## src/rtl/div_unit.sv

```systemverilog
// ============================================================================
//  Module      : div_unit
//  Description : Multicycle restoring radix-2 divider, one quotient bit per
//                clock. Serves the DIV instruction; the result is presented
//                on lo (quotient) and hi (remainder).
//  Build option: DIV_SIGNED_EN -- when defined, two's-complement semantics:
//                the quotient truncates toward zero and the remainder takes
//                the dividend's sign. When undefined, the operands are
//                unsigned. Latency is the same in both builds.
//  Ports       : clk        - clock, rising edge
//                reset      - synchronous active-high reset
//                divControl - 01 start, 10 abort, 00/11 no-op
//                dividend   - A operand, sampled on the start cycle only
//                divisor    - B operand, sampled on the start cycle only
//                lo / hi    - quotient / remainder, held until the next done
//                busy       - division in progress (LOAD and RUN)
//                done       - one-cycle pulse, lo/hi valid
//                div0       - one-cycle pulse, divisor was zero
//  Revision    : 1.0 - initial release
// ============================================================================
`default_nettype none

module div_unit #(
    parameter int WIDTH = 32
) (
    input  logic             clk,
    input  logic             reset,
    input  logic [1:0]       divControl,
    input  logic [WIDTH-1:0] dividend,
    input  logic [WIDTH-1:0] divisor,
    output logic [WIDTH-1:0] lo,
    output logic [WIDTH-1:0] hi,
    output logic             busy,
    output logic             done,
    output logic             div0
);

    localparam int CW = (WIDTH > 1) ? $clog2(WIDTH) : 1;

    localparam logic [2:0] C_IDLE = 3'd0;
    localparam logic [2:0] C_ZERO = 3'd1;
    localparam logic [2:0] C_LOAD = 3'd2;
    localparam logic [2:0] C_RUN  = 3'd3;
    localparam logic [2:0] C_FIX  = 3'd4;

    localparam logic [1:0] C_START = 2'b01;
    localparam logic [1:0] C_ABORT = 2'b10;

    logic [2:0]       r_state;
    logic [2:0]       w_next;
    logic [CW-1:0]    r_cnt;
    logic [WIDTH-1:0] r_a;
    logic [WIDTH-1:0] r_b;
    logic [WIDTH-1:0] r_q;
    logic [WIDTH-1:0] r_rem;
    logic [WIDTH-1:0] r_dvs;
    logic [WIDTH-1:0] r_lo;
    logic [WIDTH-1:0] r_hi;
    logic             r_neg_q;
    logic             r_neg_r;

    logic [WIDTH:0]   w_shift;
    logic [WIDTH:0]   w_diff;
    logic [WIDTH-1:0] w_q_step;
    logic [WIDTH-1:0] w_rem_step;
    logic [WIDTH-1:0] w_lo_fix;
    logic [WIDTH-1:0] w_hi_fix;
    logic [WIDTH-1:0] w_mag_a;
    logic [WIDTH-1:0] w_mag_b;
    logic             w_neg_a;
    logic             w_neg_b;

    // ------------------------------------------------------------------
    // State register
    // ------------------------------------------------------------------
    always_ff @(posedge clk) begin
        if (reset) begin
            r_state <= C_IDLE;
        end else begin
            r_state <= w_next;
        end
    end

    // ------------------------------------------------------------------
    // Next-state logic
    // ------------------------------------------------------------------
    always_comb begin
        w_next = r_state;
        case (r_state)
            C_IDLE: begin
                if (divControl == C_START) begin
                    w_next = (divisor == '0) ? C_ZERO : C_LOAD;
                end
            end
            C_ZERO:  w_next = C_IDLE;
            C_LOAD:  w_next = (divControl == C_ABORT) ? C_IDLE : C_RUN;
            C_RUN: begin
                if (divControl == C_ABORT) begin
                    w_next = C_IDLE;
                end else if (r_cnt == '0) begin
                    w_next = C_FIX;
                end
            end
            C_FIX:   w_next = C_IDLE;
            default: w_next = C_IDLE;
        endcase
    end

    // ------------------------------------------------------------------
    // Outputs decoded from state
    // ------------------------------------------------------------------
    always_comb begin
        busy = 1'b0;
        done = 1'b0;
        div0 = 1'b0;
        case (r_state)
            C_LOAD:  busy = 1'b1;
            C_RUN:   busy = 1'b1;
            C_FIX:   done = 1'b1;
            C_ZERO:  div0 = 1'b1;
            default: ;
        endcase
    end

    // ------------------------------------------------------------------
    // Restoring step. The shifted remainder keeps one extra bit so that
    // divisors with the MSB set still compare correctly in unsigned mode.
    // ------------------------------------------------------------------
    assign w_shift    = {r_rem, r_q[WIDTH-1]};
    assign w_diff     = w_shift - {1'b0, r_dvs};
    assign w_q_step   = {r_q[WIDTH-2:0], ~w_diff[WIDTH]};
    assign w_rem_step = w_diff[WIDTH] ? w_shift[WIDTH-1:0] : w_diff[WIDTH-1:0];

`ifdef DIV_SIGNED_EN
    assign w_neg_a = r_a[WIDTH-1];
    assign w_neg_b = r_b[WIDTH-1];
    assign w_mag_a = w_neg_a ? -r_a : r_a;
    assign w_mag_b = w_neg_b ? -r_b : r_b;
`else
    assign w_neg_a = 1'b0;
    assign w_neg_b = 1'b0;
    assign w_mag_a = r_a;
    assign w_mag_b = r_b;
`endif

    // With the sign flags forced to zero in the unsigned build this
    // correction collapses to a pass-through.
    assign w_lo_fix = r_neg_q ? -w_q_step   : w_q_step;
    assign w_hi_fix = r_neg_r ? -w_rem_step : w_rem_step;

    // ------------------------------------------------------------------
    // Datapath. lo/hi load on the last RUN edge so they are already valid
    // during the FIX cycle in which done is raised.
    // ------------------------------------------------------------------
    always_ff @(posedge clk) begin
        if (reset) begin
            r_a     <= '0;
            r_b     <= '0;
            r_q     <= '0;
            r_rem   <= '0;
            r_dvs   <= '0;
            r_cnt   <= '0;
            r_lo    <= '0;
            r_hi    <= '0;
            r_neg_q <= 1'b0;
            r_neg_r <= 1'b0;
        end else begin
            case (r_state)
                C_IDLE: begin
                    if (divControl == C_START) begin
                        r_a <= dividend;
                        r_b <= divisor;
                    end
                end
                C_LOAD: begin
                    r_q     <= w_mag_a;
                    r_dvs   <= w_mag_b;
                    r_rem   <= '0;
                    r_cnt   <= CW'(WIDTH - 1);
                    r_neg_q <= w_neg_a ^ w_neg_b;
                    r_neg_r <= w_neg_a;
                end
                C_RUN: begin
                    r_q   <= w_q_step;
                    r_rem <= w_rem_step;
                    r_cnt <= r_cnt - 1'b1;
                    if ((r_cnt == '0) && (divControl != C_ABORT)) begin
                        r_lo <= w_lo_fix;
                        r_hi <= w_hi_fix;
                    end
                end
                default: ;
            endcase
        end
    end

    assign lo = r_lo;
    assign hi = r_hi;

endmodule

`default_nettype wire

```

## config.mk

```make
export PLATFORM = asap7
export DESIGN_NAME = div_unit
export DESIGN_NICKNAME = d
export VERILOG_FILES = /design/src/rtl/div_unit.sv
export SDC_FILE = /design/constraint.sdc
export NUM_CORES = 1
export LEC_CHECK = 0
export ABC_AREA = 1
export BUFFER_PORTS_ARGS = -buffer_cell BUFx2_ASAP7_75t_R
export CAP_MARGIN = 10
export CORE_ASPECT_RATIO = 0.75
export CORE_MARGIN = 1
export CORE_UTILIZATION = 45
export CORNER = TC
export CTS_CLUSTER_DIAMETER = 5
export DETAILED_ROUTE_END_ITERATION = 7
export GPL_TIMING_DRIVEN = 0
export PLACE_DENSITY_LB_ADDON = 0.15
export SLEW_MARGIN = 20
export SYNTH_ARGS = -nofsm -noshare
export SYNTH_HDL_FRONTEND = slang
export SYNTH_SLANG_ARGS = --single-unit
```

## constraint.sdc

```tcl
# times in ps, capacitances in fF
create_clock -name clk -period 1050 [get_ports clk]
set_clock_uncertainty 20 [all_clocks]
set_input_delay 0 -clock clk [delete_from_list [all_inputs] [get_ports clk]]
set_output_delay 0 -clock clk [all_outputs]
set_load 2 [all_outputs]
```

==> results.cfg, run 1 <==
[clocking]
cts_root_buf = BUFx8
htreeDepth = 1
clk_latency_ps = 99
cts_num_sinks = 232
clk_path_buf_depth = 3
path_clk_slew_ps = 13
numCtsBuffers = 29
cts_setup_buffers = 0
tritoncts = done
post_cts_resize_count = 0

[floorplanning]
core_area_um2 = 443
rows = 67
io_pins = 135
die_x_um = 26.5
die_h_um = 20.4
die_area_um2 = 540
initial_utilization_pct = 45.7

[routing]
route.m3.wl_mm = 2.23
drt_iter0_markers = 243
routedWlPerCell_um = 2.18
drc = 0
vias = 15900
vias_per_cell = 6.91
ant_nets = 0
wl_m4_um = 388
drt-m2-wl_mm = 2.24
wl_mm = 5.01
dr.pass1.iters = 4

[layout]
antennaDiodeCount = 0
final_area_um2 = 252
drive_above_1_share_pct = 44.5
finalNonFillerCells = 2304
syn_to_final_growth_pct = 24.6
multiInputGateArea_um2 = 113
fill_cells = 2351
layout.nets = 2218
area.sequential_um2 = 67.7

[setup_path]
worst_setup_path_end_kind = register
cp-start-kind = register
cp_max_fo = 10
crit_type = reg2reg
arrival_ps = 534
critPathRequiredTime_ps = 1105

[outcome]
outcome = complete, no violations

[pwr]
power_density_mw_per_mm2 = 4020
leakagePower_nw = 259
vdd_drop_max_v = 0.00157

[run]
drv_cap = 0

[placement]
port_buffers = 134
dpl_cell_area_um2 = 216
routabilityCongestion = 0.592
dp.cells = 1930
place_hpwl_mm = 3.67

[global_route]
grt_pass1_wl_mm = 7.68
grt_util_all_layers_pct = 11.2
grt-ovfl-total = 0
grt_max_degree = 15
grt_pass1_vias = 14800

[synthesis]
synthDistinctLibCells = 38
syn_nets = 1731
synth_flop_cell = DFFHQNx1
synth_comb_area_leader = compound AO/OA/AOI/OAI gates
syn_avg_cell_area_um2 = 0.122
synth_compound_area_share_pct = 28.6
synthXorXnorAreaFrac_pct = 6.27
yosys.area_share.simple_pct = 20.6
synth_common_cells = INVx1 (290), DFFHQNx1 (232), AOI21x1 (151), NAND2x1 (150), NOR2x1 (107)
yosysSeqAreaShare_pct = 33.4
async_reset_ff_share_pct = 0
synth.area.top_cells = DFFHQNx1 (33%), AOI21x1 (8.7%), NAND2x1 (6.5%)
synth.most_common_cell = INVx1
synth_seq_cells = 232
yosys.area.top_type = DFFHQNx1
synth-adder-area-share_pct = 0.360
yosys_warnings = 1
yosysTopAreaCellShare_pct = 33.4
netlist_area_um2 = 202
syn_inst = 1662

[timing]
setup_violations = 0
hold_violations = 0
worstMarginPinSlew_ps = 133
grt_setup_unrepaired = no
slew_headroom_pct = 58.5
fmax_mhz = 2090
fin_setup_tns_ps = 0
post-route-period-util_pct = 45.6
final-max-slew-violation-count = 0
fin_crit_ps = 479

[worst_hold_path]
hold_class = in2reg
through the flow:
| stage | worst slack [ps] | utilization (%) | hold WS [ps] | power [mW] |
|---|---|---|---|---|
| 2_1_floorplan | 632 | - | 7.37 | 0.601 |
| 3_3_place_gp | 580 | 48.8 | 30.0 | 0.645 |
| 3_5_place_dp | 576 | 48.8 | 30.3 | 0.646 |
| 4_1_cts | 576 | 57.0 | 0.244 | 1.01 |
| 5_1_grt | 554 | 57.0 | 1.39 | 1.04 |
| 6_report | 571 | 57.0 | 4.48 | 1.01 |
critical path, cell delays in order, from the launching register on:
cell and delay (ps):
DFFHQNx1 57, INVx1 21, NAND2x1 20, INVx1 16, FAx1 57, AOI21x1 25
OAI21x1 30, AOI21x1 28, OAI21x1 29, NAND2x2 16, NAND2x2 43, BUFx12f 35
AND2x4 26, OAI21x1 11, AOI21x1 14
routing by layer:
layer | track usage [%] | vias up | share of wire [%]
M5 | 2.15 | 0 | 3.0
M2 | 28.9 | 8699 | 45
M6 | 0 | 0 | 0
M1 | - | 6284 | -
M3 | 21.1 | 789 | 44
M7 | 0 | - | 0
M4 | 2.13 | 147 | 7.7
report_power, final:
part | internal (mW) | switching (mW)
clock network | 0.219 | 0.129
registers | 0.299 | 0.0128
logic | 0.151 | 0.204
timing repair:
action	CTS	global route
endpoints found under the setup margin	0	0
hold buffers	322	0
hold endpoints to repair	209	0
flip-flops by register name, indices dropped and copies added, names as in the netlist:
register,count
r_rem,32
r_dvs,32
r_b,32
r_q,32
r_cnt,5
lo,32
r_state,3
hi,32
r_a,32
worst paths after layout:
| path | startpoint | endpoint | slack (ps) | depth (start not counted) |
|---|---|---|---|---|
| worst max-delay path | r_dvs[0]$_SDFFE_PP0P_ | r_rem[14]$_SDFFE_PP0P_ | 571 | 14 |
| worst min-delay path | divisor[27] | r_b[27]$_SDFFE_PP0P_ | 4 | 8 |
| worst min register to register | r_b[6]$_SDFFE_PP0P_ | r_dvs[6]$_SDFFE_PP0P_ | 41 | 2 |
| worst max register to register | r_dvs[0]$_SDFFE_PP0P_ | r_rem[14]$_SDFFE_PP0P_ | 571 | 14 |
layout make-up:
| type | instances | share of cell area (%) |
|---|---|---|
| repair buffers | 456 | 13.2 |
| multi-input cells | 1038 | 44.8 |
| well taps | 134 | 1.55 |
| flip-flops and latches | 232 | 26.8 |
| plain buffers | 100 | 3.58 |
| inverters | 292 | 5.08 |
| clock buffers | 39 | 4.22 |
| clock inverters | 13 | 0.763 |
cell usage in the layout (no fill, tap or decap), types with 17 or more instances in the layout:
cell type,count
NOR2x1,107
NAND2x1,150
AND2x4,17
OAI21x1,79
DFFHQNx1,232
BUFx16f,26
AO22x1,32
XNOR2x2,20
AOI21x1,151
INVx1,290
XOR2x2,57
OA211x2,65
AO21x1,101
BUFx2,538
AND2x2,49
OR3x1,34
NOR2x2,39
OA21x2,94
logic make-up after synthesis:
family	Yosys count
DFF	232
adders and majority gates	5
and+or+nand+nor	427
buffers and inverters	392
AOI/OAI and AO/OA	527
xor gates and xnor gates	79
(Power assumes the default switching activity.)
==> run 2: changes to the inputs <==
==> constraint.sdc (replaced) <==
# times in ps, capacitances in fF
create_clock -name clk -period 425 [get_ports clk]
set_clock_uncertainty 20 [all_clocks]
set_input_delay 0 -clock clk [delete_from_list [all_inputs] [get_ports clk]]
set_output_delay 0 -clock clk [all_outputs]
set_load 2 [all_outputs]
==> results.cfg, run 2 (synthesized netlist as in run 1, its figures left out) <==
[floorplanning]
die_h_um = 20.4
io_pins = 135
die_x_um = 26.5
core_area_um2 = 443
rows = 67
initial_utilization_pct = 45.7
die_area_um2 = 540

[setup_path]
path_cells = XOR2x2, NOR2x1, NAND2x2, NOR2x2, AOI21x1, OAI21x1, NAND2x2, NAND2x2, BUFx6f, BUFx12f, AND2x4, OAI21x1, AOI21x1
r2r-end = r_rem[12]$_SDFFE_PP0P_
cp-start-kind = register
reg2reg_slack_ps = 3
crit_type = reg2reg
worst_setup_path_end_kind = register
crit_top_cell = NAND2x2
cp_max_fo = 10
r2r_start = r_dvs[27]$_SDFFE_PP0P_
critPathRequiredTime_ps = 488
arrival_ps = 485
worst_path_max_delay_cell = DFFHQNx1
r2r_cells = 13
critPathMaxStageDelay_ps = 69

[routing]
drt-m2-wl_mm = 2.24
dr.pass1.iters = 4
ant_nets = 0
vias_per_cell = 6.91
wl_m4_um = 415
top_layer = M5
wl_mm = 5.10
route.m3.wl_mm = 2.29
vias = 16100
drc = 0
drt_iter0_markers = 228
routedWlPerCell_um = 2.19

[layout]
fill_cells = 2359
drive_above_1_share_pct = 45.5
postLayoutCoreUtil_pct = 57.6
layout.nets = 2240
layout.cells.most_common_list = BUFx2 (538), INVx1 (286), DFFHQNx1 (232), AOI21x1 (151), NAND2x1 (148)
antennaDiodeCount = 0
layout_commonest_cell = BUFx2
syn_to_final_growth_pct = 26.0

[timing]
hold_violations = 0
fin_setup_tns_ps = 0
post-route-period-util_pct = 99.4
final-max-slew-violation-count = 0
slew_headroom_pct = 59.8
grt_setup_unrepaired = yes
fmax_mhz = 2370
worst_hold_slack_ps = 4.77
setup_violations = 0
setup_ws_ps = 2.58
worstMarginPinSlew_ps = 129
fin_crit_ps = 422

[pwr]
vdd_drop_max_v = 0.00395
power_density_mw_per_mm2 = 9960
leakagePower_nw = 266

[clocking]
numCtsBuffers = 29
htreeDepth = 1
clk_latency_ps = 99
cts_num_sinks = 232
path_clk_slew_ps = 14
tritoncts = done
cts_root_buf = BUFx8
clk_path_buf_depth = 3

[run]
drv_cap = 0

[placement]
place_hpwl_mm = 3.67
port_buffers = 134
place_ws_ps = -48.9
routabilityCongestion = 0.592

[global_route]
grt_util_all_layers_pct = 11.3
grt_pass1_vias = 14900
grt_pass1_wl_mm = 7.74
grt-ovfl-total = 0
grt_max_degree = 15

[worst_hold_path]
hold_depth = 8
min_from = divisor[27]
whs_endpoint = r_b[27]$_SDFFE_PP0P_
hold_class = in2reg

[outcome]
outcome = complete, no violations
==> run 2: changes by cell type in the layout (fill, tap and decap cells not counted), sizes merged <==
cell	before	now
BUF	595	617
==> run 2: how the worst max path moves through the flow <==
stage | slack, ps | startpoint | end | cells after the start
floorplan | 7 | r_dvs[0]$_SDFFE_PP0P_ | r_rem[14]$_SDFFE_PP0P_ | 14
global placement | -45 | r_q[31]$_SDFFE_PP0P_ | hi[28]$_SDFFE_PP0P_ | 13
detailed placement | -49 | r_dvs[0]$_SDFFE_PP0P_ | hi[28]$_SDFFE_PP0P_ | 14
CTS | -0.9 | r_dvs[0]$_SDFFE_PP0P_ | r_rem[14]$_SDFFE_PP0P_ | 16
global route | -14 | r_dvs[0]$_SDFFE_PP0P_ | r_rem[14]$_SDFFE_PP0P_ | 16
finish | 3 | r_dvs[27]$_SDFFE_PP0P_ | r_rem[12]$_SDFFE_PP0P_ | 13
==> run 2: critical path: cells and delay by family (launching register included) <==
kind | cells | cell delay [ps]
flops | 1 | 69
xor+xnor | 1 | 48
simple gates | 6 | 130
compound gates | 4 | 81
buf+inv | 2 | 49
==> run 2: layout make-up <==
type | count | area, µm² | area share (%)
Tap cell | 134 | 3.91 | 1.53
Sequential cell | 232 | 67.7 | 26.5
Timing Repair Buffer | 478 | 35.8 | 14.0
Inverter | 292 | 12.9 | 5.04
Clock inverter | 13 | 1.92 | 0.755
Buffer | 100 | 9.03 | 3.54
Clock buffer | 39 | 10.6 | 4.17
Multi-Input combinational cell | 1038 | 113 | 44.4
==> run 2: routing by layer <==
| metal | up-vias | global-route usage (%) |
|---|---|---|
| M1 | 6328 | - |
| M2 | 8820 | 29.2 |
| M3 | 771 | 21.3 |
| M4 | 154 | 2.13 |
| M5 | 0 | 2.15 |
| M6 | 0 | 0 |
| M7 | - | 0 |
==> run 2: timing repair <==
action                                  CTS  global route
setup buffers                            14             4
gates resized for setup                   4            14
hold buffers                            322             0
endpoints found under the setup margin   63            63
pin swaps                                 5            45
gates cloned                              2             2
endpoints found under the hold margin   209             0
==> run 2: power by group <==
group | switching [mW] | internal [mW] | total [mW]
clock network | 0.320 | 0.542 | 0.862
logic | 0.514 | 0.396 | 0.911
registers | 0.0301 | 0.739 | 0.769
total | 0.865 | 1.68 | 2.54
==> run 2: per-stage QoR <==
stage / total power [mW] / std cells / area (µm²)
final: 2.54 / 2326 / 255
after CTS: 2.52 / 2320 / 254
after floorplan: 1.48 / 1662 / 202
after detailed placement: 1.60 / 1930 / 216
after global routing: 2.61 / 2326 / 255
after global placement: 1.59 / 1930 / 216
==> run 3: changes to the inputs <==
--- a/config.mk
+++ b/config.mk
@@ -16,6 +16,7 @@
 export DETAILED_ROUTE_END_ITERATION = 7
 export GPL_TIMING_DRIVEN = 0
 export PLACE_DENSITY_LB_ADDON = 0.15
+export SETUP_SLACK_MARGIN = 5.0
 export SLEW_MARGIN = 20
 export SYNTH_ARGS = -nofsm -noshare
 export SYNTH_HDL_FRONTEND = slang
==> results.cfg, run 3 (synthesized netlist as in run 1, its figures left out) <==
[outcome]
outcome = complete, no violations

[global_route]
grt_util_all_layers_pct = 11.3
grt_pass1_vias = 14900
grt_pass1_wl_mm = 7.76
grt_max_degree = 15
grt-ovfl-total = 0

[setup_path]
arrival_ps = 475
r2r-end = hi[3]$_SDFFE_PP0P_
r2r_start = r_rem[21]$_SDFFE_PP0P_
critPathMaxStageDelay_ps = 67
worst_setup_path_end_kind = register
crit_top_cell = AOI21x1
worst_path_max_delay_cell = DFFHQNx1
path_cells = XOR2x2, NOR2x1, AOI21x1, OAI21x1, AOI21x1, OAI21x1, NAND2x2, NAND2x2, BUFx6f, BUFx6f, NOR2x2, NOR2x1, AOI21x1
cp_max_fo = 7
reg2reg_slack_ps = 7
path_buf_inv = 2
cp-start-kind = register
critPathRequiredTime_ps = 482
crit_type = reg2reg
cpLargestDelayFamily = compound AO/OA/AOI/OAI gates
r2r_cells = 13

[floorplanning]
die_x_um = 26.5
rows = 67
core_area_um2 = 443
die_h_um = 20.4
die_area_um2 = 540
io_pins = 135
initial_utilization_pct = 45.7

[layout]
layout_commonest_cell = BUFx2
area.sequential_um2 = 67.7
antennaDiodeCount = 0
multiInputGateArea_um2 = 113
fill_cells = 2356
layout.cells.most_common_list = BUFx2 (538), INVx1 (285), DFFHQNx1 (232), AOI21x1 (151), NAND2x1 (148)
syn_to_final_growth_pct = 26.3
layout.nets = 2246
drive_above_1_share_pct = 45.7
finalNonFillerCells = 2332

[timing]
fin_crit_ps = 418
post-route-period-util_pct = 98.3
final-max-slew-violation-count = 0
slew_headroom_pct = 59.3
grt_setup_unrepaired = yes
setup_violations = 0
setup_ws_ps = 7.02
fmax_mhz = 2390
worstMarginPinSlew_ps = 130
hold_violations = 0

[clocking]
cts_root_buf = BUFx8
cts_num_sinks = 232
clk_path_buf_depth = 3
clk_latency_ps = 99
tritoncts = done
path_clk_slew_ps = 17
numCtsBuffers = 29
htreeDepth = 1

[placement]
routabilityCongestion = 0.592
place_ws_ps = -48.9
place_hpwl_mm = 3.67
dp.cells = 1930
port_buffers = 134

[routing]
drt_iter0_markers = 220
wl_mm = 5.11
drc = 0
ant_nets = 0
vias_per_cell = 6.90
vias = 16100
routedWlPerCell_um = 2.19
dr.pass1.iters = 4

[pwr]
vdd_drop_max_v = 0.00398
leakagePower_nw = 267
power_density_mw_per_mm2 = 9950

[worst_hold_path]
whs_endpoint = r_b[27]$_SDFFE_PP0P_
hold_depth = 8
hold_class = in2reg
min_from = divisor[27]

[run]
drv_cap = 0
run 3: cell count changes in the layout (fill, tap and decap cells not counted):
cell / delta
BUFx3: +6
INVx1: -1
INVx2: +1
NOR2x1: -1
NOR2x2: +1
run 3: per-stage QoR:
| stage | utilization [%] | hold slack [ps] | setup TNS [ps] | power [mW] | instance area (µm²) |
|---|---|---|---|---|---|
| after floorplan | - | 7.37 | 0 | 1.48 | 202 |
| after global placement | 48.8 | 30.0 | -1788 | 1.59 | 216 |
| after detailed placement | 48.8 | 30.3 | -2051 | 1.60 | 216 |
| after CTS | 57.4 | 0.244 | 0 | 2.53 | 254 |
| after global routing | 57.8 | 1.39 | -279 | 2.61 | 256 |
| final | 57.8 | 4.34 | 0 | 2.54 | 256 |
run 3: where the power goes:
part / total [mW] / leakage (nW) / switching, mW / internal, mW
sequential: 0.768 / 51.3 / 0.0294 / 0.739
combinational: 0.914 / 197 / 0.516 / 0.398
clock: 0.861 / 18.2 / 0.320 / 0.542
run 3: worst max path at each step:
stage / cells after the start / start / endpoint
after floorplan: 14 / r_dvs[0]$_SDFFE_PP0P_ / r_rem[14]$_SDFFE_PP0P_
after global placement: 13 / r_q[31]$_SDFFE_PP0P_ / hi[28]$_SDFFE_PP0P_
after detailed placement: 14 / r_dvs[0]$_SDFFE_PP0P_ / hi[28]$_SDFFE_PP0P_
after CTS: 14 / r_dvs[19]$_SDFFE_PP0P_ / hi[3]$_SDFFE_PP0P_
after global routing: 17 / r_dvs[0]$_SDFFE_PP0P_ / r_rem[14]$_SDFFE_PP0P_
final: 13 / r_rem[21]$_SDFFE_PP0P_ / hi[3]$_SDFFE_PP0P_
run 3: worst min-delay path: stages:
cell	delay, ps
BUFx2	15
BUFx2	17
BUFx2	17
INVx1	9
BUFx2	18
NAND2x1	8
BUFx2	18
OA211x2	32
run 3: routing by layer:
layer | track usage [%] | vias to the layer above | wire length (µm)
M1 | - | 6340 | -
M2 | 29.2 | 8827 | 2250
M3 | 21.4 | 778 | 2290
M4 | 2.13 | 150 | 423
M5 | 2.15 | 0 | 154
M6 | 0 | 0 | 0
M7 | 0 | - | 0
run 3: timing repair:
item | CTS | global route
endpoints found under the hold margin | 209 | 0
setup buffers | 17 | 7
resized for setup | 4 | 16
gates cloned | 2 | 2
pin swaps | 6 | 41
hold buffers | 322 | 0
endpoints found under the setup margin | 63 | 63
run 3: area by class of cell:
cell class	instances	area share, %
clock buffer	39	4.16
timing repair buffer	484	14.2
tap	134	1.53
clock inverter	13	0.753
sequential	232	26.5
multi-input combinational	1038	44.3
inverter	292	5.04
buffer	100	3.53
